### src/rtl/montre_de1_cpu_oci_pkg.sv
// Shared parameters, FSM state encoding, trace atom codes and the atom packing helper
// for the Nios II OCI debug-trace frame controller.
package montre_de1_cpu_oci_pkg;

  localparam int ATOM_W  = 2;
  localparam int DEPTH   = 15;
  localparam int CNT_W   = 4;
  localparam int FRAME_W = ATOM_W * DEPTH;

  typedef enum logic [1:0] {
    IDLE    = 2'd0,
    COLLECT = 2'd1,
    FULL    = 2'd2,
    DRAIN   = 2'd3
  } dct_state_e;

  localparam logic [ATOM_W-1:0] ATOM_NOP    = 2'b00;
  localparam logic [ATOM_W-1:0] ATOM_SEQ    = 2'b01;
  localparam logic [ATOM_W-1:0] ATOM_BRANCH = 2'b10;
  localparam logic [ATOM_W-1:0] ATOM_EXCEPT = 2'b11;

  // Write atom a into slot c of buffer b; slot k lives at bits [ATOM_W*k +: ATOM_W].
  function automatic logic [FRAME_W-1:0] pack_atom(input logic [FRAME_W-1:0] b,
                                                   input logic [CNT_W-1:0]   c,
                                                   input logic [ATOM_W-1:0]  a);
    logic [FRAME_W-1:0] r;
    r = b;
    for (int k = 0; k < DEPTH; k++) begin
      if (c == CNT_W'(k)) begin
        r[ATOM_W*k +: ATOM_W] = a;
      end else begin
        r[ATOM_W*k +: ATOM_W] = r[ATOM_W*k +: ATOM_W];
      end
    end
    return r;
  endfunction

endpackage

### src/rtl/montre_de1_cpu_oci_dct_ctrl_if.sv
// Atom input and frame output handshakes of the OCI trace frame controller.
// slave = the controller, master = trace source / trace RAM writer side.
interface montre_de1_cpu_oci_dct_ctrl_if;
  import montre_de1_cpu_oci_pkg::*;

  logic               atom_valid;
  logic [ATOM_W-1:0]  atom_data;
  logic               atom_ready;
  logic               frame_valid;
  logic               frame_ready;
  logic [FRAME_W-1:0] frame_data;
  logic [CNT_W-1:0]   frame_count;

  modport master (
    output atom_valid, atom_data, frame_ready,
    input  atom_ready, frame_valid, frame_data, frame_count
  );

  modport slave (
    input  atom_valid, atom_data, frame_ready,
    output atom_ready, frame_valid, frame_data, frame_count
  );
endinterface

### src/rtl/montre_de1_cpu_oci_dct_frame_reg.sv
// Output frame register: captures a transferred frame and holds it stable until the
// sink accepts it; can_load tells the collector when a transfer may happen.
module montre_de1_cpu_oci_dct_frame_reg
  import montre_de1_cpu_oci_pkg::*;
(
  input  logic               clk,
  input  logic               reset_n,
  input  logic               load,
  input  logic [FRAME_W-1:0] load_data,
  input  logic [CNT_W-1:0]   load_count,
  input  logic               frame_ready,
  output logic               can_load,
  output logic               frame_valid,
  output logic [FRAME_W-1:0] frame_data,
  output logic [CNT_W-1:0]   frame_count
);

  logic               valid_q, valid_d;
  logic [FRAME_W-1:0] data_q, data_d;
  logic [CNT_W-1:0]   count_q, count_d;

  assign can_load    = !valid_q || frame_ready;
  assign frame_valid = valid_q;
  assign frame_data  = data_q;
  assign frame_count = count_q;

  // Load wins over acceptance so back-to-back frames keep valid high.
  always_comb begin
    valid_d = valid_q;
    data_d  = data_q;
    count_d = count_q;
    if (load) begin
      valid_d = 1'b1;
      data_d  = load_data;
      count_d = load_count;
    end else if (frame_ready) begin
      valid_d = 1'b0;
    end else begin
      valid_d = valid_q;
    end
  end

  // Frame state registers.
  always_ff @(posedge clk or negedge reset_n) begin
    if (!reset_n) begin
      valid_q <= 1'b0;
      data_q  <= {FRAME_W{1'b0}};
      count_q <= {CNT_W{1'b0}};
    end else begin
      valid_q <= valid_d;
      data_q  <= data_d;
      count_q <= count_d;
    end
  end

endmodule

### src/rtl/montre_de1_cpu_oci_dct_ctrl.sv
// Nios II OCI debug-trace collector: packs 2-bit atoms into 15-atom frames and hands them
// to the trace RAM writer. Define OCI_DCT_OVERFLOW_EN to drop atoms instead of stalling.
module montre_de1_cpu_oci_dct_ctrl
  import montre_de1_cpu_oci_pkg::*;
(
  input  logic                          clk,
  input  logic                          reset_n,
  input  logic                          trace_en,
  input  logic                          flush_req,
  montre_de1_cpu_oci_dct_ctrl_if.slave  bus,
  output logic [FRAME_W-1:0]            dct_buffer,
  output logic [CNT_W-1:0]              dct_count,
  output logic                          test_ending,
  output logic                          overflow
);

  dct_state_e         state_q, state_d;
  logic [FRAME_W-1:0] buf_q, buf_d, base_buf_s;
  logic [CNT_W-1:0]   cnt_q, cnt_d, base_cnt_s;
  logic               test_ending_q, test_ending_d;
  logic               can_load_s, full_s, rdy_s, accept_s, xfer_s;

  assign full_s = (cnt_q == CNT_W'(DEPTH));

`ifdef OCI_DCT_OVERFLOW_EN
  assign rdy_s = trace_en && ((state_q == COLLECT) || (state_q == FULL));
`else
  assign rdy_s = trace_en && (state_q == COLLECT) && (!full_s || can_load_s);
`endif

  // Atoms offered while full with a blocked output are only taken in the drop build.
  assign accept_s = bus.atom_valid && rdy_s && (!full_s || can_load_s);
  assign xfer_s   = can_load_s && (((state_q == COLLECT) && trace_en && full_s) ||
                                   (state_q == FULL) || (state_q == DRAIN));

  // A transfer clears the buffer first, so a same-cycle atom lands in slot 0.
  assign base_buf_s = xfer_s ? {FRAME_W{1'b0}} : buf_q;
  assign base_cnt_s = xfer_s ? {CNT_W{1'b0}} : cnt_q;
  assign buf_d      = accept_s ? pack_atom(base_buf_s, base_cnt_s, bus.atom_data) : base_buf_s;
  assign cnt_d      = accept_s ? (base_cnt_s + CNT_W'(1)) : base_cnt_s;

  assign bus.atom_ready = rdy_s;
  assign dct_buffer     = buf_q;
  assign dct_count      = cnt_q;
  assign test_ending    = test_ending_q;
  assign test_ending_d  = (state_d == DRAIN);

  // Next-state logic; flushes of an empty buffer and flushes outside COLLECT are ignored.
  always_comb begin
    state_d = state_q;
    case (state_q)
      IDLE: state_d = trace_en ? COLLECT : IDLE;
      COLLECT: begin
        if (!trace_en) begin
          state_d = (cnt_q != {CNT_W{1'b0}}) ? DRAIN : IDLE;
        end else if (full_s && !can_load_s) begin
          state_d = FULL;
        end else if (flush_req && (cnt_d != {CNT_W{1'b0}})) begin
          state_d = DRAIN;
        end else begin
          state_d = COLLECT;
        end
      end
      FULL:    state_d = can_load_s ? COLLECT : FULL;
      DRAIN:   state_d = !can_load_s ? DRAIN : (trace_en ? COLLECT : IDLE);
      default: state_d = IDLE;
    endcase
  end

  // FSM and collect buffer registers.
  always_ff @(posedge clk or negedge reset_n) begin
    if (!reset_n) begin
      state_q       <= IDLE;
      buf_q         <= {FRAME_W{1'b0}};
      cnt_q         <= {CNT_W{1'b0}};
      test_ending_q <= 1'b0;
    end else begin
      state_q       <= state_d;
      buf_q         <= buf_d;
      cnt_q         <= cnt_d;
      test_ending_q <= test_ending_d;
    end
  end

  montre_de1_cpu_oci_dct_frame_reg u_frame_reg (
    .clk         (clk),
    .reset_n     (reset_n),
    .load        (xfer_s),
    .load_data   (buf_q),
    .load_count  (cnt_q),
    .frame_ready (bus.frame_ready),
    .can_load    (can_load_s),
    .frame_valid (bus.frame_valid),
    .frame_data  (bus.frame_data),
    .frame_count (bus.frame_count)
  );

`ifdef OCI_DCT_OVERFLOW_EN
  logic       trace_en_q, overflow_q, overflow_d, drop_s;
  logic [7:0] drop_cnt_q, drop_cnt_d;

  assign drop_s = bus.atom_valid && rdy_s && full_s && !can_load_s;

  // Sticky overflow re-armed on each new trace session; drop count saturates.
  always_comb begin
    overflow_d = overflow_q;
    drop_cnt_d = drop_cnt_q;
    if (trace_en && !trace_en_q) begin
      overflow_d = 1'b0;
    end else if (drop_s) begin
      overflow_d = 1'b1;
      drop_cnt_d = (drop_cnt_q == 8'hFF) ? 8'hFF : (drop_cnt_q + 8'd1);
    end else begin
      overflow_d = overflow_q;
    end
  end

  // Overflow tracking registers.
  always_ff @(posedge clk or negedge reset_n) begin
    if (!reset_n) begin
      trace_en_q <= 1'b0;
      overflow_q <= 1'b0;
      drop_cnt_q <= 8'd0;
    end else begin
      trace_en_q <= trace_en;
      overflow_q <= overflow_d;
      drop_cnt_q <= drop_cnt_d;
    end
  end

  assign overflow = overflow_q;
`else
  assign overflow = 1'b0;
`endif

endmodule
### src/flat_wrapper.sv
// flat-port wrapper written by rule: the top's interface ports become plain ports
module montre_de1_cpu_oci_dct_ctrl_flat import montre_de1_cpu_oci_pkg::*;
  (clk, reset_n, trace_en, flush_req, dct_buffer, dct_count, test_ending, overflow, bus_atom_valid, bus_atom_data, bus_frame_ready, bus_atom_ready, bus_frame_valid, bus_frame_data, bus_frame_count);
  montre_de1_cpu_oci_dct_ctrl_if bus_i ();
  input  logic clk;
  input  logic reset_n;
  input  logic trace_en;
  input  logic flush_req;
  output logic [FRAME_W-1:0] dct_buffer;
  output logic [CNT_W-1:0] dct_count;
  output logic test_ending;
  output logic overflow;
  input wire logic [$bits(bus_i.atom_valid)-1:0] bus_atom_valid;
  input wire logic [$bits(bus_i.atom_data)-1:0] bus_atom_data;
  input wire logic [$bits(bus_i.frame_ready)-1:0] bus_frame_ready;
  output wire logic [$bits(bus_i.atom_ready)-1:0] bus_atom_ready;
  output wire logic [$bits(bus_i.frame_valid)-1:0] bus_frame_valid;
  output wire logic [$bits(bus_i.frame_data)-1:0] bus_frame_data;
  output wire logic [$bits(bus_i.frame_count)-1:0] bus_frame_count;
  assign bus_i.atom_valid = bus_atom_valid;
  assign bus_i.atom_data = bus_atom_data;
  assign bus_i.frame_ready = bus_frame_ready;
  assign bus_atom_ready = bus_i.atom_ready;
  assign bus_frame_valid = bus_i.frame_valid;
  assign bus_frame_data = bus_i.frame_data;
  assign bus_frame_count = bus_i.frame_count;
  montre_de1_cpu_oci_dct_ctrl u_core (.clk(clk), .reset_n(reset_n), .trace_en(trace_en), .flush_req(flush_req), .bus(bus_i), .dct_buffer(dct_buffer), .dct_count(dct_count), .test_ending(test_ending), .overflow(overflow));
endmodule
### config.mk
export PLATFORM = asap7
export DESIGN_NAME = montre_de1_cpu_oci_dct_ctrl_flat
export DESIGN_NICKNAME = d
export VERILOG_FILES = /design/src/rtl/montre_de1_cpu_oci_pkg.sv /design/src/rtl/montre_de1_cpu_oci_dct_ctrl_if.sv /design/src/rtl/montre_de1_cpu_oci_dct_frame_reg.sv /design/src/rtl/montre_de1_cpu_oci_dct_ctrl.sv /design/src/flat_wrapper.sv
export SDC_FILE = /design/constraint.sdc
export NUM_CORES = 1
export LEC_CHECK = 0
export BUFFER_PORTS_ARGS = -buffer_cell BUFx2_ASAP7_75t_R
export CORE_MARGIN = 2
export CORE_UTILIZATION = 45
export CORNER = BC
export CTS_CLUSTER_DIAMETER = 5
export DETAILED_ROUTE_END_ITERATION = 12
export MAX_ROUTING_LAYER = M5
export PLACE_DENSITY = 0.68
export SLEW_MARGIN = 20
export SYNTH_ARGS = -nofsm -noshare
export SYNTH_HDL_FRONTEND = slang
export SYNTH_SLANG_ARGS = --single-unit
### constraint.sdc
# times in ps, capacitances in fF
create_clock -name clk -period 380 [get_ports clk]
set_input_delay 38 -clock clk [delete_from_list [all_inputs] [get_ports clk]]
set_output_delay 38 -clock clk [all_outputs]
set_load 5 [all_outputs]
==> flow_summary.yaml, run 1 <==
worst_hold_path:
  min_path_type: "in -> async"
worst_setup_path:
  endpoint_kind: "register"
  cp.arrival_ps: 294
  critPathLaunchType: "register"
  required_ps: 413
  critPathKind: "reg -> reg"
  crit_path_max_fanout: 38
placed_design:
  hpwl_um: 760
  postPlaceCellArea_um2: 61.2
  place_worst_setup_slack_ps: 129
  port_buffers: 78
  gp_congestion: 0.578
finish:
  antenna-diode-count: 0
  n_fill_cell: 612
  design_area_um2: 63.9
  layout.nets: 525
  syn2layout_area_growth_pct: 23.1
  drive_gt1_frac: 0.333
timing:
  tightestPinTransition_ps: 85.0
  setup_ws_ps: 119
  setup_violations: 0
  fin_skew_ps: 3.08
  slew_headroom: 0.734
  period_share: 0.686
  timing.fmax_ghz: 3.84
  tns_ps: 0
  rsz0062_at_grt: "false"
  min_period_ps: 261
  slew_viol_final: 0
  hold_viol: 0
clock_tree:
  cts_resized: 0
  clock_path_buffers: 2
  cts.sinks: 72
  cts_max_level: 3
  clk_pin_slew_ps: 17
  cts_setup_buffers: 0
  cts_inserted_buffers: 9
  cts_hold_buf: 0
  clock_latency_ps: 47
  cts_root_buf: "BUFx4"
  cts_tree: "done"
power_and_ir_drop:
  powerDensity_mw_per_mm2: 20700
  p_sw_mw: 0.552
  seqPwrFrac: 0.340
  ir_drop_uv: 8240
  p_int_mw: 0.769
  pwr-share-clk: 0.170
  combPwrFrac: 0.490
  p_sw_frac: 0.418
  p_leak_nw: 30.6
die:
  ios: 80
  rows: 39
  die_y_um: 14.7
  initial_core_util: 0.463
  dieArea_um2: 217
  core-area_um2: 112
  die_w_um: 14.7
logic_synthesis:
  syn_inst: 373
  netlist_top_cells_area: "DFFASRHQNx1, NAND2x1, OA21x2, INVx1, AO21x1"
  synth.top_cell.area_share: 0.526
  ys_seq_area_frac: 0.526
  ys_warn_count: 1
  yosys.cell_types.count: 23
  async_reset_ff_frac: 1.00
  synth_top_cell_by_area: "DFFASRHQNx1"
  syn_area_per_cell_um2: 0.139
  synth-seq-cells: 72
  syn_area_um2: 51.9
  synthFlopType: "DFFASRHQNx1"
grt:
  grt_pass1_vias: 3348
  grt_pass1_wl_mm: 1.67
  grt_use_total: 0.0785
  grt-ovfl-total: 0
  grt_max_degree: 73
route:
  wl_mm: 1.06
  drtIter0Drc: 106
  routedWlPerCell_um: 1.77
  route.detailed.drc: 0
  ant_nets: 0
  firstDrtPassIters: 3
  vias: 3559
  vias_per_cell: 5.93
run_status:
  outcome: "complete, no violations"
job:
  cap_violations: 0
[kinds of logic (layout without fill, tap and decap cells)]
kind of cell / after synthesis / count (layout) / synth area share
and+or+nand+nor: 118 / 118 / 0.203
other: 2 / 73 / 0.00169
buffers and inverters: 98 / 176 / 0.105
xor gates and xnor gates: 1 / 1 / 0.00309
AOI/OAI and AO/OA: 82 / 82 / 0.161
DFF: 72 / 72 / 0.526
[area by class of cell]
cell class | count | area, µm² | area share
sequential | 72 | 27.3 | 0.427
multi-input combinational | 201 | 19.1 | 0.299
timing repair buffer | 83 | 6.69 | 0.105
inverter | 77 | 3.37 | 0.0527
tie | 73 | 3.19 | 0.0500
tap | 78 | 2.27 | 0.0356
clock buffer | 13 | 1.74 | 0.0272
clock inverter | 3 | 0.248 | 0.00388
[worst max-delay path, stage by stage (launching register included)]
cell         delay [ps]
DFFASRHQNx1          64
OR4x1                40
OR4x1                38
AO21x2               25
BUFx6f               19
NAND2x1              19
OA21x2               18
[worst paths after layout]
| check | start | to | slack [ps] | cells past startpoint |
|---|---|---|---|---|
| min reg2reg | u_core.u_frame_reg.frame_data[0] | u_core.u_frame_reg.frame_data[0] | 48 | 2 |
| min | reset_n | u_core.u_frame_reg.frame_data[5] | 2 | 2 |
| max reg2reg | u_core.dct_count[3] | u_core.u_frame_reg.frame_data[4] | 119 | 6 |
| min in group clk | flush_req | u_core.state_q[1] | 15 | 4 |
| max in group asynchronous | reset_n | u_core.u_frame_reg.frame_data[3] | 330 | 3 |
| max | u_core.dct_count[3] | u_core.u_frame_reg.frame_data[4] | 119 | 6 |
[cells in the mapped netlist (all sizes together) (2+ instances only)]
cell type and instances:
INV 77, DFFASRHQN 72, NAND2 56, OA21 37, AO21 23, BUF 21
AND2 20, AND3 19, OA211 13, AOI21 7, AND4 4, NOR2 4
OR3 4, OR4 4, OR5 4, OR2 3, AO32 2
[placed cells by master, fill, tap and decap left out, types with 7 or more instances in the layout]
cell type,synthesis,final
BUFx2,10,79
INVx1,77,77
DFFASRHQNx1,72,72
TIEHIx1,1,72
NAND2x1,56,56
OA21x2,37,37
AO21x1,23,22
AND2x2,20,20
AND3x1,19,19
OA211x2,13,13
BUFx4,0,9
AOI21x1,7,7
[sequential cells by signal, summed over array words and instances (netlist names)]
name                            count
u_core.test_ending                  1
u_core.u_frame_reg.frame_valid      1
u_core.u_frame_reg.frame_data      30
u_core.u_frame_reg.frame_count      4
u_core.dct_buffer                  30
u_core.state_q                      2
u_core.dct_count                    4
[stage by stage]
step                power (mW)  hold WS (ps)  utilization  cells
detailed placement        1.10          47.9        0.546    581
global placement          1.10          47.6        0.546    581
finish                    1.32          2.28        0.570    600
floorplan                0.974          21.1            -    444
CTS                       1.33          14.3        0.564    597
global route              1.37         0.810        0.570    600
[power groups by stage]
stage | Clock [mW] | Sequential (mW) | Combinational (mW)
after detailed placement | 0 | 0.456 | 0.648
after CTS | 0.227 | 0.450 | 0.651
final | 0.224 | 0.449 | 0.647
after floorplan | 0 | 0.442 | 0.532
after global placement | 0 | 0.455 | 0.643
after global routing | 0.236 | 0.454 | 0.679
[per-layer routing]
metal,vias to the layer above,global-route usage,wire [µm]
M1,1387,-,-
M2,1949,0.127,399
M3,166,0.117,506
M4,57,0.0246,97
M5,0,0.0276,56
M6,0,-,0
M7,-,-,0
Note: power is estimated with default switching activity, not from simulation.
==> run 2, diff against run 1 <==
Clock period 380 ps to 263 ps, I/O delays scaled along.
==> run 2 against run 1 <==
  * First-iteration DRC count is 5.7% higher
  * Final area is 0.27% lower
  * Sequential cell count did not move
  * Via count grew 1.6%
  * Total power grew 44%
  * Routed wire length down 0.38%
  * Critical path type unchanged
  * Largest power group unchanged
==> flow_summary.yaml, run 2 (synthesis gave the netlist of run 1 again) <==
power_and_ir_drop:
  seqPwrFrac: 0.340
  ir_drop_uv: 10400
  p_leak_nw: 30.6
  p_sw_mw: 0.796
  p_int_mw: 1.10
  powerDensity_mw_per_mm2: 29800
  pwr-share-clk: 0.163
  combPwrFrac: 0.497
  p_sw_frac: 0.419
finish:
  drive_gt1_frac: 0.337
  syn2layout_area_growth_pct: 22.8
  antenna-diode-count: 0
  design_area_um2: 63.7
  layout.nets: 528
  layout_commonest_cell: "BUFx2"
  final_cell_mix: "BUFx2, INVx1, DFFASRHQNx1, TIEHIx1, NAND2x1"
clock_tree:
  clock_path_buffers: 2
  cts_root_buf: "BUFx4"
  cts_max_level: 3
  clk_pin_slew_ps: 17
  cts_inserted_buffers: 9
  cts_tree: "done"
  clock_latency_ps: 47
  cts.sinks: 72
  cts_resized: 0
route:
  route.detailed.drc: 0
  firstDrtPassIters: 4
  route.m4.wl_um: 109
  wl_m2_um: 400
  vias_per_cell: 6.00
  routedWlPerCell_um: 1.75
  m3WireLength_um: 492
  wl_mm: 1.06
  ant_nets: 0
  drtIter0Drc: 112
  vias: 3615
placed_design:
  port_buffers: 78
  gp_congestion: 0.588
  postPlaceCellArea_um2: 61.7
  hpwl_um: 782
timing:
  tightestPinTransition_ps: 130
  fin_skew_ps: 3.25
  slew_headroom: 0.594
  setup_violations: 0
  min_period_ps: 252
  slew_viol_final: 0
  rsz0062_at_grt: "false"
  tns_ps: 0
  period_share: 0.958
  hold_viol: 0
  timing.fmax_ghz: 3.97
die:
  die_w_um: 14.7
  rows: 39
  core-area_um2: 112
  die_y_um: 14.7
  initial_core_util: 0.463
  dieArea_um2: 217
  ios: 80
worst_setup_path:
  critPathKind: "reg -> reg"
  cp_top_family: "simple AND/OR/NAND/NOR gates"
  required_ps: 296
  cp.arrival_ps: 285
  rr_startpoint: "u_core.dct_count[1]"
  endpoint_kind: "register"
  path_cells: "OR4x1 -> OR4x1 -> AO21x2 -> BUFx3 -> NAND2x1 -> OA21x2"
  crit_path_max_fanout: 18
  cp_num_buf_inv: 1
  reg2regPathDepth: 6
  max_stage_delay_ps: 55
  cp_slowest_cell: "DFFASRHQNx1"
  crit_top_cell: "OR4x1"
  worst_r2r_endpoint: "u_core.u_frame_reg.frame_data[21]"
  critPathLaunchType: "register"
  r2r_slack_ps: 11
job:
  cap_violations: 0
grt:
  grt_use_total: 0.0787
  grt_max_degree: 73
  grt-ovfl-total: 0
  grt_pass1_vias: 3341
  grt_pass1_wl_mm: 1.69
run_status:
  outcome: "complete, no violations"
worst_hold_path:
  min_path_type: "in -> async"
==> run 2: cell count changes in the layout (fill, tap and decap cells not counted), sizes merged <==
cell	previous run	this run
BUF	96	99
==> run 2: how the worst max path moves through the flow <==
stage	from	to	slack, ps	depth (start not counted)
6_report	u_core.dct_count[1]	u_core.u_frame_reg.frame_data[21]	11	6
5_1_grt	u_core.dct_count[1]	u_core.u_frame_reg.frame_data[20]	5	6
3_5_place_dp	u_core.dct_count[1]	u_core.u_frame_reg.frame_data[21]	18	6
3_3_place_gp	u_core.dct_count[1]	u_core.u_frame_reg.frame_data[20]	22	6
2_1_floorplan	u_core.dct_count[3]	u_core.dct_count[0]	38	8
4_1_cts	u_core.dct_count[0]	u_core.u_frame_reg.frame_data[21]	14	6
==> run 2: cell type report <==
class | instances | area, µm²
Clock inverter | 3 | 0.262
Tie cell | 73 | 3.19
Inverter | 77 | 3.37
Sequential cell | 72 | 27.3
Fill cell | 626 | 48.3
Clock buffer | 13 | 1.63
Timing Repair Buffer | 86 | 6.60
Multi-Input combinational cell | 201 | 19.1
Tap cell | 78 | 2.27
==> run 2: worst register-to-register path: stages (launching register included) <==
cell and delay, ps:
DFFASRHQNx1 55, OR4x1 39, OR4x1 39, AO21x2 38, BUFx3 34, NAND2x1 17, OA21x2 17
==> run 2: repair_timing <==
action,4_1_cts,5_1_grt
setup buffers,0,0
hold endpoints to repair,9,0
hold buffers,1,0
==> run 2: layer usage <==
layer / GRT usage / vias to the layer above / part of all wire
M6: - / 0 / 0
M3: 0.113 / 183 / 0.47
M7: - / - / 0
M2: 0.133 / 1983 / 0.38
M4: 0.0268 / 56 / 0.10
M5: 0.0250 / 0 / 0.051
M1: - / 1393 / -
==> run 2: power by group through the flow <==
stage                     Clock (mW)  Combinational, mW  Sequential (mW)
after floorplan                    0              0.769            0.638
after global placement             0              0.944            0.654
after detailed placement           0              0.950            0.656
after CTS                      0.315              0.954            0.646
after global routing           0.329              0.990            0.655
final                          0.310              0.943            0.645
==> run 2: per-stage QoR <==
stage                      util  hold slack, ps  power (mW)  std cells  setup slack [ps]
after detailed placement  0.551            48.1        1.61        586              17.6
after global placement    0.551            47.7        1.60        586              22.4
after CTS                 0.569            2.96        1.92        603              14.5
final                     0.569            3.75        1.90        603              11.1
after floorplan               -            9.40        1.41        444              38.5
after global routing      0.569            2.42        1.97        603              4.50
==> run 3, diff against run 2 <==
Settings changed: CAP_MARGIN from default to 10, REMOVE_ABC_BUFFERS from default to 1.
==> run 3 against run 2 <==
  * Clock power increased by 3%
  * Core utilization increased by 0.078 points
  * Combinational power increased by 0.7%
  * Global-route usage increased by 0.11 points
  * Total power increased by 0.55%
  * Routed wire length increased by 1.6%
  * Final area increased by 0.14%
  * Critical path type unchanged
  * Sequential cell count unchanged
  * Highest routed layer unchanged
  * Sequential power about the same
  * Largest cell class unchanged
==> flow_summary.yaml, run 3 (synthesis gave the netlist of run 1 again) <==
route:
  drtIter0Drc: 72
  firstDrtPassIters: 2
  routedWlPerCell_um: 1.78
  wl_mm: 1.07
  ant_nets: 0
  route.detailed.drc: 0
  vias_per_cell: 5.97
  vias: 3604
worst_setup_path:
  required_ps: 295
  rr_startpoint: "u_core.dct_count[0]"
  reg2regPathDepth: 6
  cp.arrival_ps: 284
  path_cells: "OR4x1 -> OR4x1 -> AO21x2 -> BUFx6f -> NAND2x1 -> OA21x2"
  cp_top_family: "simple AND/OR/NAND/NOR gates"
  crit_path_max_fanout: 34
  max_stage_delay_ps: 54
  r2r_slack_ps: 12
  critPathLaunchType: "register"
  worst_r2r_endpoint: "u_core.u_frame_reg.frame_data[10]"
  cp_num_buf_inv: 1
  setup.worst_path.start: "u_core.dct_count[0]"
  crit_top_cell: "OR4x1"
  endpoint_kind: "register"
  critPathKind: "reg -> reg"
  cp_slowest_cell: "DFFASRHQNx1"
die:
  ios: 80
  core-area_um2: 112
  initial_core_util: 0.463
  die_y_um: 14.7
  dieArea_um2: 217
  rows: 39
  die_w_um: 14.7
power_and_ir_drop:
  p_total_mw: 1.91
  powerDensity_mw_per_mm2: 29900
  p_leak_nw: 30.6
  ir_drop_uv: 10200
placed_design:
  hpwl_um: 795
  gp_congestion: 0.596
  port_buffers: 78
  postPlaceCellArea_um2: 61.8
worst_hold_path:
  min-delay-start: "flush_req"
  holdPathStages: 4
  holdPathEnd: "u_core.state_q[1]"
  min_path_type: "in -> reg"
finish:
  design_area_um2: 63.8
  antenna-diode-count: 0
  layout.nets: 529
  final_util: 0.570
  drive_gt1_frac: 0.338
  final_cell_mix: "BUFx2, INVx1, DFFASRHQNx1, TIEHIx1, NAND2x1"
  syn2layout_area_growth_pct: 23.0
  layout_commonest_cell: "BUFx2"
  n_fill_cell: 647
timing:
  slew_viol_final: 0
  rsz0062_at_grt: "false"
  tightestPinTransition_ps: 113
  fin_skew_ps: 2.85
  min_period_ps: 251
  hold_viol: 0
  timing.fmax_ghz: 3.98
  period_share: 0.955
  hold_slack_ps: 6.28
  setup_violations: 0
  slew_headroom: 0.648
grt:
  grt_pass1_wl_mm: 1.71
  grt_use_total: 0.0799
  grt-ovfl-total: 0
  grt_pass1_vias: 3403
  grt_max_degree: 41
run_status:
  outcome: "complete, no violations"
clock_tree:
  cts_inserted_buffers: 9
  cts_hold_buf: 1
  cts_resized: 0
  clk_pin_slew_ps: 16
  cts_setup_buffers: 0
  clock_path_buffers: 2
  cts_tree: "done"
  cts_root_buf: "BUFx4"
  clock_latency_ps: 46
  cts_max_level: 3
  cts.sinks: 72
job:
  cap_violations: 0
run 3: report_power, final:
part | total, mW | internal (mW) | switching, mW | leakage, nW
logic | 0.950 | 0.400 | 0.549 | 21.2
registers | 0.642 | 0.542 | 0.0999 | 7.88
clock network | 0.318 | 0.178 | 0.140 | 1.58
total | 1.91 | 1.12 | 0.790 | 30.6
run 3: worst max-delay path by stage:
stage / slack, ps / to / depth (start not counted)
floorplan: -171 / u_core.dct_buffer[14] / 4
global placement: 24 / u_core.u_frame_reg.frame_data[16] / 6
detailed placement: 19 / u_core.u_frame_reg.frame_data[10] / 6
CTS: 16 / u_core.u_frame_reg.frame_data[10] / 6
global route: 5 / u_core.u_frame_reg.frame_data[11] / 6
finish: 12 / u_core.u_frame_reg.frame_data[10] / 6
run 3: area by class of cell:
| cell class | count | area [µm²] | area share |
|---|---|---|---|
| Inverter | 77 | 3.37 | 0.0528 |
| Multi-Input combinational cell | 201 | 19.1 | 0.299 |
| Tie cell | 73 | 3.19 | 0.0500 |
| Clock inverter | 1 | 0.0729 | 0.00114 |
| Tap cell | 78 | 2.27 | 0.0356 |
| Timing Repair Buffer | 87 | 6.63 | 0.104 |
| Sequential cell | 72 | 27.3 | 0.428 |
| Clock buffer | 15 | 1.88 | 0.0295 |
run 3: routing by layer:
| metal | wire, µm | track usage | up-vias | share of wire |
|---|---|---|---|---|
| M1 | - | - | 1395 | - |
| M2 | 414 | 0.133 | 1971 | 0.39 |
| M3 | 518 | 0.121 | 188 | 0.48 |
| M4 | 98 | 0.0251 | 50 | 0.091 |
| M5 | 42 | 0.0214 | 0 | 0.039 |
| M6 | 0 | - | 0 | 0 |
| M7 | 0 | - | - | 0 |
run 3: through the flow:
step                cells  setup TNS, ps  setup WS, ps
floorplan             423          -9221          -171
global placement      587              0          24.1
detailed placement    587              0          19.3
CTS                   604              0          15.8
global route          604              0          5.33
finish                604              0          11.8
run 3: worst min-delay path: stages:
cell and delay (ps):
BUFx2 10, INVx1 6, AOI21x1 7, AO21x1 15
